$ cat config.mk
export PLATFORM = ihp-sg13g2
export DESIGN_NAME = hazard_ctrl_flat
export DESIGN_NICKNAME = d
export VERILOG_FILES = /design/src/rtl/hazard_ctrl_pkg.sv /design/src/rtl/hazard_ctrl_if.sv /design/src/rtl/hazard_ctrl_md_busy_timer.sv /design/src/rtl/hazard_ctrl.sv /design/src/flat_wrapper.sv
export SDC_FILE = /design/constraint.sdc
export NUM_CORES = 1
export LEC_CHECK = 0
export CAP_MARGIN = 10
export CORE_ASPECT_RATIO = 0.8
export CORE_MARGIN = 24
export CORE_UTILIZATION = 63
export CTS_CLUSTER_DIAMETER = 30
export DETAILED_ROUTE_END_ITERATION = 6
export DONT_BUFFER_PORTS = 1
export PLACE_DENSITY = 0.82
export SYNTH_ARGS = -nofsm -noshare
export SYNTH_HDL_FRONTEND = slang
export SYNTH_SLANG_ARGS = --single-unit
$ cat constraint.sdc
create_clock -name clk -period 1.8 [get_ports clk]
set_input_delay 0.18 -clock clk [delete_from_list [all_inputs] [get_ports clk]]
set_output_delay 0.18 -clock clk [all_outputs]
set_load 0.1 [all_outputs]
$ cat src/rtl/hazard_ctrl_pkg.sv
// Shared types and constants for the MIPS hazard/sequencing controller.
// Holds register-address width, stage control encodings, md FSM states.
package hazard_ctrl_pkg;

    localparam int REG_AW      = 5;
    localparam int MUL_LAT_DEF = 5;
    localparam int DIV_LAT_DEF = 32;
    localparam int CNT_W_DEF   = 8;

    typedef enum logic [1:0] {
        MD_IDLE = 2'd0,
        MD_BUSY = 2'd1,
        MD_DONE = 2'd2
    } md_state_e;

    typedef struct packed {
        logic pc_en;
        logic if_id_en;
        logic if_id_flush;
        logic id_ex_flush;
    } stage_ctl_t;

    localparam stage_ctl_t CTL_RESET    = '{1'b0, 1'b0, 1'b1, 1'b1};
    localparam stage_ctl_t CTL_REDIRECT = '{1'b1, 1'b1, 1'b1, 1'b1};
    localparam stage_ctl_t CTL_STALL    = '{1'b0, 1'b0, 1'b0, 1'b1};
    localparam stage_ctl_t CTL_RUN      = '{1'b1, 1'b1, 1'b0, 1'b0};

    function automatic logic src_hit(
        input logic              use_r,
        input logic [REG_AW-1:0] src,
        input logic [REG_AW-1:0] dst
    );
        return use_r && (src == dst);
    endfunction

endpackage

$ cat src/rtl/hazard_ctrl_if.sv
// ID/EX hazard inputs and stage-control outputs of the hazard controller.
// master = pipeline datapath side, slave = hazard_ctrl side.
interface hazard_ctrl_if;
    import hazard_ctrl_pkg::*;

    logic [REG_AW-1:0] rs_D;
    logic [REG_AW-1:0] rt_D;
    logic              use_rs_D;
    logic              use_rt_D;
    logic              md_use_D;
    logic [REG_AW-1:0] rd_E;
    logic              reg_write_E;
    logic              mem_to_reg_E;
    logic              md_start_E;
    logic              md_is_div_E;
    logic              redirect_E;

    logic              pc_en;
    logic              if_id_en;
    logic              if_id_flush;
    logic              id_ex_flush;
    logic              md_busy;
    logic              md_done;
    logic [31:0]       stall_cnt;

    modport master (
        output rs_D, rt_D, use_rs_D, use_rt_D, md_use_D,
        output rd_E, reg_write_E, mem_to_reg_E,
        output md_start_E, md_is_div_E, redirect_E,
        input  pc_en, if_id_en, if_id_flush, id_ex_flush,
        input  md_busy, md_done, stall_cnt
    );

    modport slave (
        input  rs_D, rt_D, use_rs_D, use_rt_D, md_use_D,
        input  rd_E, reg_write_E, mem_to_reg_E,
        input  md_start_E, md_is_div_E, redirect_E,
        output pc_en, if_id_en, if_id_flush, id_ex_flush,
        output md_busy, md_done, stall_cnt
    );

endinterface

$ cat src/rtl/hazard_ctrl_md_busy_timer.sv
// Mult/div occupancy timer: IDLE -> BUSY (LAT-1 cycles) -> DONE pulse.
// Ports: clk, reset (sync high), start, is_div -> busy, done.
module md_busy_timer
    import hazard_ctrl_pkg::*;
#(
    parameter int MUL_LAT = MUL_LAT_DEF,
    parameter int DIV_LAT = DIV_LAT_DEF,
    parameter int CNT_W   = CNT_W_DEF
) (
    input  logic clk,
    input  logic reset,
    input  logic start,
    input  logic is_div,
    output logic busy,
    output logic done
);

    localparam logic [CNT_W-1:0] MUL_LOAD = CNT_W'(MUL_LAT - 1);
    localparam logic [CNT_W-1:0] DIV_LOAD = CNT_W'(DIV_LAT - 1);
    localparam logic [CNT_W-1:0] CNT_ONE  = CNT_W'(1);

    md_state_e        state_q, state_d;
    logic [CNT_W-1:0] cnt_q, cnt_d;
    logic [CNT_W-1:0] load_val;

    assign load_val = is_div ? DIV_LOAD : MUL_LOAD;

    always_ff @(posedge clk) begin
        if (reset) begin
            state_q <= MD_IDLE;
            cnt_q   <= '0;
        end else begin
            state_q <= state_d;
            cnt_q   <= cnt_d;
        end
    end

    // A start seen while BUSY is dropped; decode stalls prevent it.
    always_comb begin
        state_d = state_q;
        cnt_d   = cnt_q;
        unique case (state_q)
            MD_IDLE: begin
                if (start) begin
                    state_d = MD_BUSY;
                    cnt_d   = load_val;
                end
            end
            MD_BUSY: begin
                if (cnt_q == CNT_ONE) begin
                    state_d = MD_DONE;
                    cnt_d   = '0;
                end else begin
                    cnt_d = cnt_q - CNT_ONE;
                end
            end
            MD_DONE: begin
                if (start) begin
                    state_d = MD_BUSY;
                    cnt_d   = load_val;
                end else begin
                    state_d = MD_IDLE;
                end
            end
            default: begin
                state_d = MD_IDLE;
                cnt_d   = '0;
            end
        endcase
    end

    assign busy = (state_q == MD_BUSY);
    assign done = (state_q == MD_DONE);

    a_no_start_busy: assert property (
        @(posedge clk) disable iff (reset)
        !(start && state_q == MD_BUSY)
    );

endmodule

$ cat src/rtl/hazard_ctrl.sv
// Hazard controller: load-use / md stalls, EX redirect squash, stall count.
// Ports: clk, reset (sync high), hz (slave: ID/EX info in, stage ctl out).
module hazard_ctrl
    import hazard_ctrl_pkg::*;
#(
    parameter int MUL_LAT = MUL_LAT_DEF,
    parameter int DIV_LAT = DIV_LAT_DEF,
    parameter int CNT_W   = CNT_W_DEF
) (
    input  logic         clk,
    input  logic         reset,
    hazard_ctrl_if.slave hz
);

    logic        load_use;
    logic        md_stall;
    logic        stall;
    logic        stall_take;
    logic        md_busy;
    logic        md_done;
    stage_ctl_t  ctl;
    logic [31:0] stall_cnt_q;

    md_busy_timer #(
        .MUL_LAT (MUL_LAT),
        .DIV_LAT (DIV_LAT),
        .CNT_W   (CNT_W)
    ) u_md_timer (
        .clk    (clk),
        .reset  (reset),
        .start  (hz.md_start_E),
        .is_div (hz.md_is_div_E),
        .busy   (md_busy),
        .done   (md_done)
    );

    // r0 is hardwired zero, so a load to it never hazards.
    assign load_use = hz.reg_write_E && hz.mem_to_reg_E &&
                      (hz.rd_E != '0) &&
                      (src_hit(hz.use_rs_D, hz.rs_D, hz.rd_E) ||
                       src_hit(hz.use_rt_D, hz.rt_D, hz.rd_E));

    // An md op entering the unit this cycle also blocks the next one.
    assign md_stall = hz.md_use_D && (md_busy || hz.md_start_E);
    assign stall    = load_use || md_stall;

    always_comb begin
        ctl        = CTL_RUN;
        stall_take = 1'b0;
        priority case (1'b1)
            reset:         ctl = CTL_RESET;
            hz.redirect_E: ctl = CTL_REDIRECT;
            stall: begin
                ctl        = CTL_STALL;
                stall_take = 1'b1;
            end
            default:       ctl = CTL_RUN;
        endcase
    end

    always_ff @(posedge clk) begin
        if (reset) begin
            stall_cnt_q <= '0;
        end else if (stall_take && (stall_cnt_q != '1)) begin
            stall_cnt_q <= stall_cnt_q + 32'd1;
        end
    end

    assign hz.pc_en       = ctl.pc_en;
    assign hz.if_id_en    = ctl.if_id_en;
    assign hz.if_id_flush = ctl.if_id_flush;
    assign hz.id_ex_flush = ctl.id_ex_flush;
    assign hz.md_busy     = md_busy;
    assign hz.md_done     = md_done;
    assign hz.stall_cnt   = stall_cnt_q;

endmodule

$ cat src/flat_wrapper.sv
// flat-port wrapper written by rule: the top's interface ports become plain ports
module hazard_ctrl_flat import hazard_ctrl_pkg::*;
#(
    parameter int MUL_LAT = MUL_LAT_DEF,
    parameter int DIV_LAT = DIV_LAT_DEF,
    parameter int CNT_W   = CNT_W_DEF
)
  (clk, reset, hz_rs_D, hz_rt_D, hz_use_rs_D, hz_use_rt_D, hz_md_use_D, hz_rd_E, hz_reg_write_E, hz_mem_to_reg_E, hz_md_start_E, hz_md_is_div_E, hz_redirect_E, hz_pc_en, hz_if_id_en, hz_if_id_flush, hz_id_ex_flush, hz_md_busy, hz_md_done, hz_stall_cnt);
  hazard_ctrl_if hz_i ();
  input  logic clk;
  input  logic reset;
  input wire logic [$bits(hz_i.rs_D)-1:0] hz_rs_D;
  input wire logic [$bits(hz_i.rt_D)-1:0] hz_rt_D;
  input wire logic [$bits(hz_i.use_rs_D)-1:0] hz_use_rs_D;
  input wire logic [$bits(hz_i.use_rt_D)-1:0] hz_use_rt_D;
  input wire logic [$bits(hz_i.md_use_D)-1:0] hz_md_use_D;
  input wire logic [$bits(hz_i.rd_E)-1:0] hz_rd_E;
  input wire logic [$bits(hz_i.reg_write_E)-1:0] hz_reg_write_E;
  input wire logic [$bits(hz_i.mem_to_reg_E)-1:0] hz_mem_to_reg_E;
  input wire logic [$bits(hz_i.md_start_E)-1:0] hz_md_start_E;
  input wire logic [$bits(hz_i.md_is_div_E)-1:0] hz_md_is_div_E;
  input wire logic [$bits(hz_i.redirect_E)-1:0] hz_redirect_E;
  output wire logic [$bits(hz_i.pc_en)-1:0] hz_pc_en;
  output wire logic [$bits(hz_i.if_id_en)-1:0] hz_if_id_en;
  output wire logic [$bits(hz_i.if_id_flush)-1:0] hz_if_id_flush;
  output wire logic [$bits(hz_i.id_ex_flush)-1:0] hz_id_ex_flush;
  output wire logic [$bits(hz_i.md_busy)-1:0] hz_md_busy;
  output wire logic [$bits(hz_i.md_done)-1:0] hz_md_done;
  output wire logic [$bits(hz_i.stall_cnt)-1:0] hz_stall_cnt;
  assign hz_i.rs_D = hz_rs_D;
  assign hz_i.rt_D = hz_rt_D;
  assign hz_i.use_rs_D = hz_use_rs_D;
  assign hz_i.use_rt_D = hz_use_rt_D;
  assign hz_i.md_use_D = hz_md_use_D;
  assign hz_i.rd_E = hz_rd_E;
  assign hz_i.reg_write_E = hz_reg_write_E;
  assign hz_i.mem_to_reg_E = hz_mem_to_reg_E;
  assign hz_i.md_start_E = hz_md_start_E;
  assign hz_i.md_is_div_E = hz_md_is_div_E;
  assign hz_i.redirect_E = hz_redirect_E;
  assign hz_pc_en = hz_i.pc_en;
  assign hz_if_id_en = hz_i.if_id_en;
  assign hz_if_id_flush = hz_i.if_id_flush;
  assign hz_id_ex_flush = hz_i.id_ex_flush;
  assign hz_md_busy = hz_i.md_busy;
  assign hz_md_done = hz_i.md_done;
  assign hz_stall_cnt = hz_i.stall_cnt;
  hazard_ctrl #(.MUL_LAT(MUL_LAT), .DIV_LAT(DIV_LAT), .CNT_W(CNT_W)) u_core (.clk(clk), .reset(reset), .hz(hz_i));
endmodule
==> metrics.txt, run 1 <==
power density over the cells=342 mW/mm^2; share of layout cells above drive strength 1=0.0608; CTS Buffer Depth=2; ant diodes=0; Setup violations, final=0; Post-Route Utilization=0.791; CTS buffer count=9; footprint of the multi-input gates=around 0.0024 mm^2; Post-route DRC=0; max_cap viols=0; core box area=between 0.006 and 0.007 mm^2; Netlist cell types=34; CP Max Fanout=8; RSZ-0062 raised after global routing=false; Die Ht=126 um; H-tree Lvls=3; f_max=610 MHz; number of global-route vias before repair=roughly 2500; endpoint type of the worst setup path=flop; hpwl dp=approximately 8000 um; Final ANT Viol Nets=0; via count=2495; Clk Latency, worst-skew pair=around 230 ps; Final nets=432; Yosys reg bits=42; FF+latch area=0.00206 mm^2; Post-DP Area=0.00529 mm^2; Synth Flop Type=dfrbpq_1; fin area=between 0.005 and 0.006 mm^2; worst endpoint required time=1900 ps; Lkg Pwr=approximately 110 nW; Pre-antenna DRT Iters=4; Slew @ Worst Pin=532 ps; max-fanout violation count=0; area grow syn2layout=15.9%; Cells after DPL=393; DIE AREA=0.0182 mm^2; Post-Route WL=between 9000 and 10000 um; Final Instance Count excl. Fillers=~410; syn avg cell area=around 15 um^2; WP data arrival=around 1700 ps; setup_tns=0 ps; die width=145 um; Cell Area, Synth=~0.0048 mm^2; CTS tree=done; critical path type=flop to flop; post-synthesis instance total=319; Fillers=310; IO buf count=0; status=finished clean; Initial Util=0.682; Placer Congestion=0.557; initial antenna violation count=0; peak supply drop=2.73 mV; DR iter-0 viols=197; Rel. slew slack=0.788; tapcell count=0; crit path launch type=flop; first-pass GRT wire length=15600 um; Worst-path clk slew=50 ps; Tmin final=1640 ps; DR WL/cell=24.3 um; part of the cycle the worst path needs=0.910; hold crit path type=primary input to flop; Setup Skew=11.4 ps; Root Driver=buf_4; grt total ovfl=0; final slew viol count=0; Num Clock Sinks=42; Seq/Total Area, Yosys=0.433; Cell Rows=19; Vias/cell=about 6.1; pin count of the biggest net entering global routing=52; Hold Violations, Final=0; number of I/O pins=between 60 and 70; YS warnings=1; Total Routing Usage GR=0.0743
what timing repair did:
item,in CTS,in global routing
endpoints found under the setup margin,1,7
gates resized for setup,1,3
pin swaps,0,1
hold buffers,0,2
hold endpoints to repair,0,4
setup buffers,0,1
cell usage after synthesis, drive strengths merged (4+ instances only):
cell type | instances | area, um^2
a21o | 15 | 191
a21oi | 27 | 245
a221oi | 5 | 72.6
buf | 14 | 136
dfrbpq | 42 | 2060
inv | 33 | 180
mux2 | 7 | 127
nand2 | 17 | 123
nand2b | 4 | 41.7
nand3 | 22 | 200
nand4 | 13 | 142
nor2 | 31 | 225
nor2b | 6 | 54.4
nor3 | 11 | 114
nor4 | 17 | 207
o21ai | 20 | 181
or3 | 5 | 63.5
xnor2 | 6 | 87.1
xor2 | 8 | 116
area by class of cell:
cell class                 instances  area share
multi-input combinational        229       0.433
tie                               42      0.0554
clock inverter                     6     0.00593
clock buffer                       9      0.0237
timing repair buffer              50      0.0751
sequential                        42       0.374
inverter                          33      0.0329
critical path, cell delays in order, from the launching register on:
cell and delay, ps:
dfrbpq_1 260, nand4_1 230, nor4_2 210, and4_1 290
or4_1 160, buf_1 180, or3_1 120, a21oi_1 60
cell usage in the layout, fill, tap and decap left out, drive strengths merged, types with 2 or more instances in the layout:
cell type	Yosys	routed
buf	14	57
dfrbpq	42	42
tiehi	1	42
inv	33	39
nor2	31	31
a21oi	27	27
nand3	22	22
o21ai	20	20
nand2	17	17
nor4	17	17
a21o	15	15
nand4	13	13
nor3	11	11
xor2	8	8
mux2	7	7
xnor2	6	6
nor2b	6	6
a221oi	5	5
or3	5	5
nand2b	4	4
and2	3	3
a22oi	3	3
and3	3	3
and4	3	3
dlygate4sd3	0	2
power breakdown:
part | switching (mW) | internal (mW) | total [mW]
sequential | 0.0137 | 1.29 | 1.30
clock | 0.221 | 0.194 | 0.415
combinational | 0.118 | 0.0516 | 0.170
sequential cells by signal, indices dropped and copies added, names as in the netlist:
register	flops
u_core.u_md_timer.cnt_q	8
u_core.u_md_timer.state_q	2
u_core.hz.stall_cnt	32
final timing paths:
path,from,endpoint,slack (ps),cells after the start
worst min register to register,u_core.u_md_timer.cnt_q[5],u_core.u_md_timer.cnt_q[5],310,2
worst min-delay path,reset,u_core.hz.stall_cnt[13],10,1
worst max-delay path,u_core.hz.stall_cnt[14],u_core.hz.stall_cnt[9],160,7
worst max register to register,u_core.hz.stall_cnt[14],u_core.hz.stall_cnt[9],160,7
layer usage:
layer,track usage,routed length (um),up-vias
Metal1,-,-,1301
Metal2,0.184,5270,1110
Metal3,0.121,4400,82
Metal4,0,304,2
Metal5,0,8,-
metrics by stage:
stage	power, mW	hold slack [ps]	setup WS, ps
floorplan	1.45	285	28.6
global route	1.95	7.42	1.86
CTS	1.89	12.7	15.1
finish	1.88	14.9	161
detailed placement	1.48	262	13.4
global placement	1.47	260	110
cell families (layout without fill, tap and decap cells):
family                    Yosys count  in the layout  share of synthesized area
and+or+nand+nor                   138            138                      0.277
AOI/OAI and AO/OA                  70             70                      0.152
buffers and inverters              47             98                     0.0665
DFF                                42             42                      0.433
xor gates and xnor gates           14             14                     0.0428
muxes                               7              7                     0.0267
other                               1             42                    0.00153
Note: power is estimated with default switching activity, not from simulation.
==> inputs of run 2 (changes only) <==
Settings changed: CORE_ASPECT_RATIO 0.8 to 0.9.
==> metrics.txt, run 2 (synthesis results as in run 1) <==
status=finished clean; Slew @ Worst Pin=536 ps; Tmin final=1620 ps; worst r2r dst=u_core.hz.stall_cnt[9]; CP max stage cell=and4_1; crit path launch type=flop; pin count of the biggest net entering global routing=52; Post-Route WL=9810 um; tapcell count=0; f_max=618 MHz; commonest cells after routing, fill and taps aside=buf_1, dfrbpq_1, tiehi; core box area=0.00724 mm^2; Register-to-Register Path Depth=7; initial antenna violation count=0; Final Instance Count excl. Fillers=408; Post-CTS Setup Bufs=0; CTS buffer count=9; R2R setup slack=around 180 ps; DR iter-0 viols=199; area grow syn2layout=14.7%; Post-route DRC=0; first-pass GRT wire length=around 16000 um; Reg power frac=0.691; setup_tns=0 ps; Final nets=429; H-tree Lvls=3; die width=140 um; Placer Congestion=just under 0.5; Setup crit end=u_core.hz.stall_cnt[9]; DR WL/cell=24.0 um; Num Clock Sinks=between 40 and 50; post-CTS sizing=0; final slew viol count=0; Fillers=about 340; peak supply drop=just over 4 mV; CTS Buffer Depth=2; cts hold-fix bufs=0; Setup Skew=5.86 ps; Metal2 wire length=5800 um; hpwl dp=7870 um; Rel. slew slack=0.786; Pre-antenna DRT Iters=4; R2R Path Start=u_core.hz.stall_cnt[17]; max_cap viols=0; Metal4 wire length=265 um; Comb pwr share=0.087; Initial Util=0.656; share of layout cells above drive strength 1=0.0490; number of global-route vias before repair=2425; RSZ-0062 raised after global routing=false; DIE AREA=approximately 0.018 mm^2; Total Routing Usage GR=0.0756; power density over the cells=345 mW/mm^2; Final ANT Viol Nets=0; CP Max Fanout=7; Cell Rows=21; worst slack, placed=roughly 180 ps; Sw Ratio=0.188; worst setup slack after layout=183 ps; switching power=roughly 350 uW; via count=2434; Crit. Startpoint=u_core.hz.stall_cnt[17]; Hold Violations, Final=0; Setup violations, final=0; CTS tree=done; routed wl Metal3=3740 um; crit-path max cell delay=310 ps; Root Driver=buf_4; Cells after DPL=393; Lkg Pwr=133 nW; commonest non-fill, non-tap cell in the layout=buf_1; max FFs per register=32; part of the cycle the worst path needs=0.898; Clock power frac=0.222; IO buf count=0; number of I/O pins=63; Die Ht=130 um; worst endpoint required time=~1900 ps; critical path type=flop to flop; Post-Route Utilization=0.753; worst-path cell chain=nand4_1, nor4_1, and4_1, or4_1, buf_1, o21ai_1, a21oi_1; WP data arrival=1730 ps; ant diodes=0; grt total ovfl=0; endpoint type of the worst setup path=flop; Vias/cell=5.97; Worst-path clk slew=approximately 50 ps; hold crit path type=primary input to flop; Clk Latency, worst-skew pair=approximately 230 ps; max-fanout violation count=0; P_int=1.53 mW
-- run 2: final cells by class --
cell class,count,area [um^2],area share
multi-input cells,229,2380,0.436
flip-flops and latches,42,2060,0.378
repair buffers,47,367,0.0673
tie cells,42,305,0.0559
inverters,33,181,0.0333
clock buffers,9,131,0.0240
clock inverters,6,32.7,0.00599
-- run 2: stage by stage --
stage / area (um^2) / hold WS [ps] / total power, mW
finish: 5450 / 7.25 / 1.88
CTS: 5450 / 11.0 / 1.89
global route: 5450 / 1.41 / 1.95
floorplan: 5060 / 285 / 1.45
detailed placement: 5290 / 258 / 1.48
global placement: 5290 / 256 / 1.47
-- run 2: how the worst min path moves through the flow --
stage | start | slack [ps] | depth (start not counted) | endpoint
5_1_grt | reset | 1 | 1 | u_core.u_md_timer.cnt_q[0]
2_1_floorplan | u_core.u_md_timer.cnt_q[5] | 280 | 2 | u_core.u_md_timer.cnt_q[5]
3_5_place_dp | reset | 260 | 1 | u_core.u_md_timer.cnt_q[0]
6_report | reset | 7 | 1 | u_core.u_md_timer.cnt_q[7]
3_3_place_gp | reset | 260 | 1 | u_core.u_md_timer.cnt_q[6]
4_1_cts | reset | 10 | 1 | u_core.hz.stall_cnt[29]
-- run 2: power by group through the flow --
stage	Combinational [mW]	Sequential [mW]	Clock [mW]
after floorplan	0.134	1.32	0
after global placement	0.156	1.31	0
after detailed placement	0.161	1.32	0
after CTS	0.162	1.30	0.428
after global routing	0.182	1.30	0.468
final	0.164	1.30	0.417
-- run 2: critical path: cells and delay by family, from the launching register on --
family / cells / cell delay (ps)
simple gates: 4 / 1000
flops: 1 / 210
compound gates: 2 / 150
buf+inv: 1 / 140
-- run 2: per-layer routing --
layer,track usage,up-vias,share of wire
Metal1,-,1293,-
Metal2,0.216,1077,0.59
Metal3,0.0994,64,0.38
Metal4,0,0,0.027
Metal5,0,-,0
==> inputs of run 3 (changes only) <==
Settings changed: CORE_UTILIZATION 63 to 64, CTS_BUF_LIST set to sg13g2_buf_8, PLACE_DENSITY 0.82 to 0.83.
Clock period 1.8 ns to 1.6 ns, I/O delays scaled along.
==> metrics.txt, run 3 (synthesis results as in run 1) <==
status=finished clean; CP Max Fanout=8; P_int=about 1.9 mW; hpwl dp=7600 um; Final ANT Viol Nets=0; CTS tree=done; Metal4 GRT Util=0; Setup Skew=2.68 ps; Metal3 Use GR=0.121; part of the cycle the worst path needs=0.958; WP data arrival=roughly 1600 ps; first-pass GRT wire length=15400 um; Pre-antenna DRT Iters=4; Final Instance Count excl. Fillers=415; via count=2402; f_max=about 650 MHz; DIE AREA=0.0180 mm^2; cts hold-fix bufs=0; pin count of the biggest net entering global routing=52; Rel. slew slack=0.796; Final nets=between 400 and 500; Post-DP Area=0.00537 mm^2; DR iter-0 viols=161; Hold Violations, Final=0; Post-route DRC=0; Placer Congestion=0.566; Clock power frac=0.298; Initial Util=0.693; Post-Route WL=9600 um; area grow syn2layout=19.7%; GR Util Metal2=0.178; switching power=428 uW; hold slack=between 50 and 60 ps; Cell Rows=20; Die Ht=130 um; Slew @ Worst Pin=512 ps; Metal2 wire length=5040 um; max FFs per register=32; ant diodes=0; CTS Buffer Depth=2; Tmin final=1530 ps; grt total ovfl=0; power density over the cells=between 400 and 500 mW/mm^2; worst setup slack after layout=about 67 ps; crit path launch type=flop; Reg power frac=0.622; endpoint type of the worst setup path=flop; hold crit path type=primary input to flop; Top Usage Layer GRT=Metal2; critical path type=flop to flop; worst endpoint required time=~1700 ps; commonest non-fill, non-tap cell in the layout=buf_1; routed wl Metal3=between 4000 and 5000 um; max-fanout violation count=0; share of layout cells above drive strength 1=0.116; Total Routing Usage GR=0.0733; worst slack, placed=70.4 ps; peak supply drop=between 4 and 5 mV; commonest cells after routing, fill and taps aside=buf_1, tiehi, inv_1; number of global-route vias before repair=2395; Vias/cell=5.79; Num Clock Sinks=42; H-tree Lvls=3; tapcell count=0; fin area=about 0.0057 mm^2; Root Driver=buf_8; IO buf count=0; Clk Latency, worst-skew pair=170 ps; core box area=0.00686 mm^2; Setup violations, final=0; Comb pwr share=0.080; Lkg Pwr=105 nW; Cells after DPL=397; DR WL/cell=around 23 um; initial antenna violation count=0; CTS buffer count=9; Worst-path clk slew=30 ps; max_cap viols=0; final slew viol count=0; Metal4 wire length=157 um; Sw Ratio=0.181; die width=139 um; number of I/O pins=63; total power=2.37 mW; setup_tns=0 ps; Post-Route Utilization=0.829
run 3: cell types whose count changed in the layout (fill, tap and decap cells not counted), moves of 4 or more:
| cell | previous run | this run |
|---|---|---|
| dfrbpq_1 | 42 | 20 |
| dfrbpq_2 | 0 | 22 |
| buf_8 | 1 | 11 |
| buf_4 | 10 | 1 |
| buf_1 | 44 | 49 |
| nor4_1 | 15 | 11 |
| nor4_2 | 2 | 6 |
run 3: metal layers:
layer	up-vias	part of all wire
Metal1	1309	-
Metal2	1062	0.52
Metal3	31	0.46
Metal4	0	0.016
Metal5	-	0
run 3: path summary, 6_finish.rpt:
| path | to | slack (ps) | startpoint | cells after the start |
|---|---|---|---|---|
| worst max-delay path | u_core.hz.stall_cnt[24] | 70 | u_core.hz.stall_cnt[7] | 9 |
| worst min register to register | u_core.u_md_timer.cnt_q[5] | 330 | u_core.u_md_timer.cnt_q[5] | 2 |
| worst max register to register | u_core.hz.stall_cnt[24] | 70 | u_core.hz.stall_cnt[7] | 9 |
| worst min-delay path | u_core.hz.stall_cnt[15] | 50 | reset | 1 |
run 3: timing repair:
item,in CTS,in global routing
setup buffers,0,2
endpoints found under the hold margin,0,0
setup endpoints to repair,0,14
resized for setup,0,6
run 3: cell type report:
cell class / instances / area, um^2
Clock buffer: 9 / 212
Clock inverter: 7 / 38.1
Fill cell: 265 / 1170
Inverter: 33 / 185
Multi-Input combinational cell: 229 / 2420
Sequential cell: 42 / 2100
Tie cell: 42 / 305
Timing Repair Buffer: 53 / 426
run 3: power groups by stage:
stage                     Sequential (mW)  Combinational, mW  Clock [mW]
after floorplan                      1.49              0.154           0
after global placement               1.48              0.180           0
after detailed placement             1.48              0.185           0
after CTS                            1.47              0.186       0.719
after global routing                 1.47              0.211       0.769
final                                1.47              0.190       0.705
run 3: worst max-delay path, stage by stage (launching register included):
cell      delay [ps]
dfrbpq_2         200
nand3_1           90
buf_4            100
buf_1             80
nor4_2           170
nand4_1          170
buf_1            180
nor3_1           200
nand3_1          130
a21oi_1           90
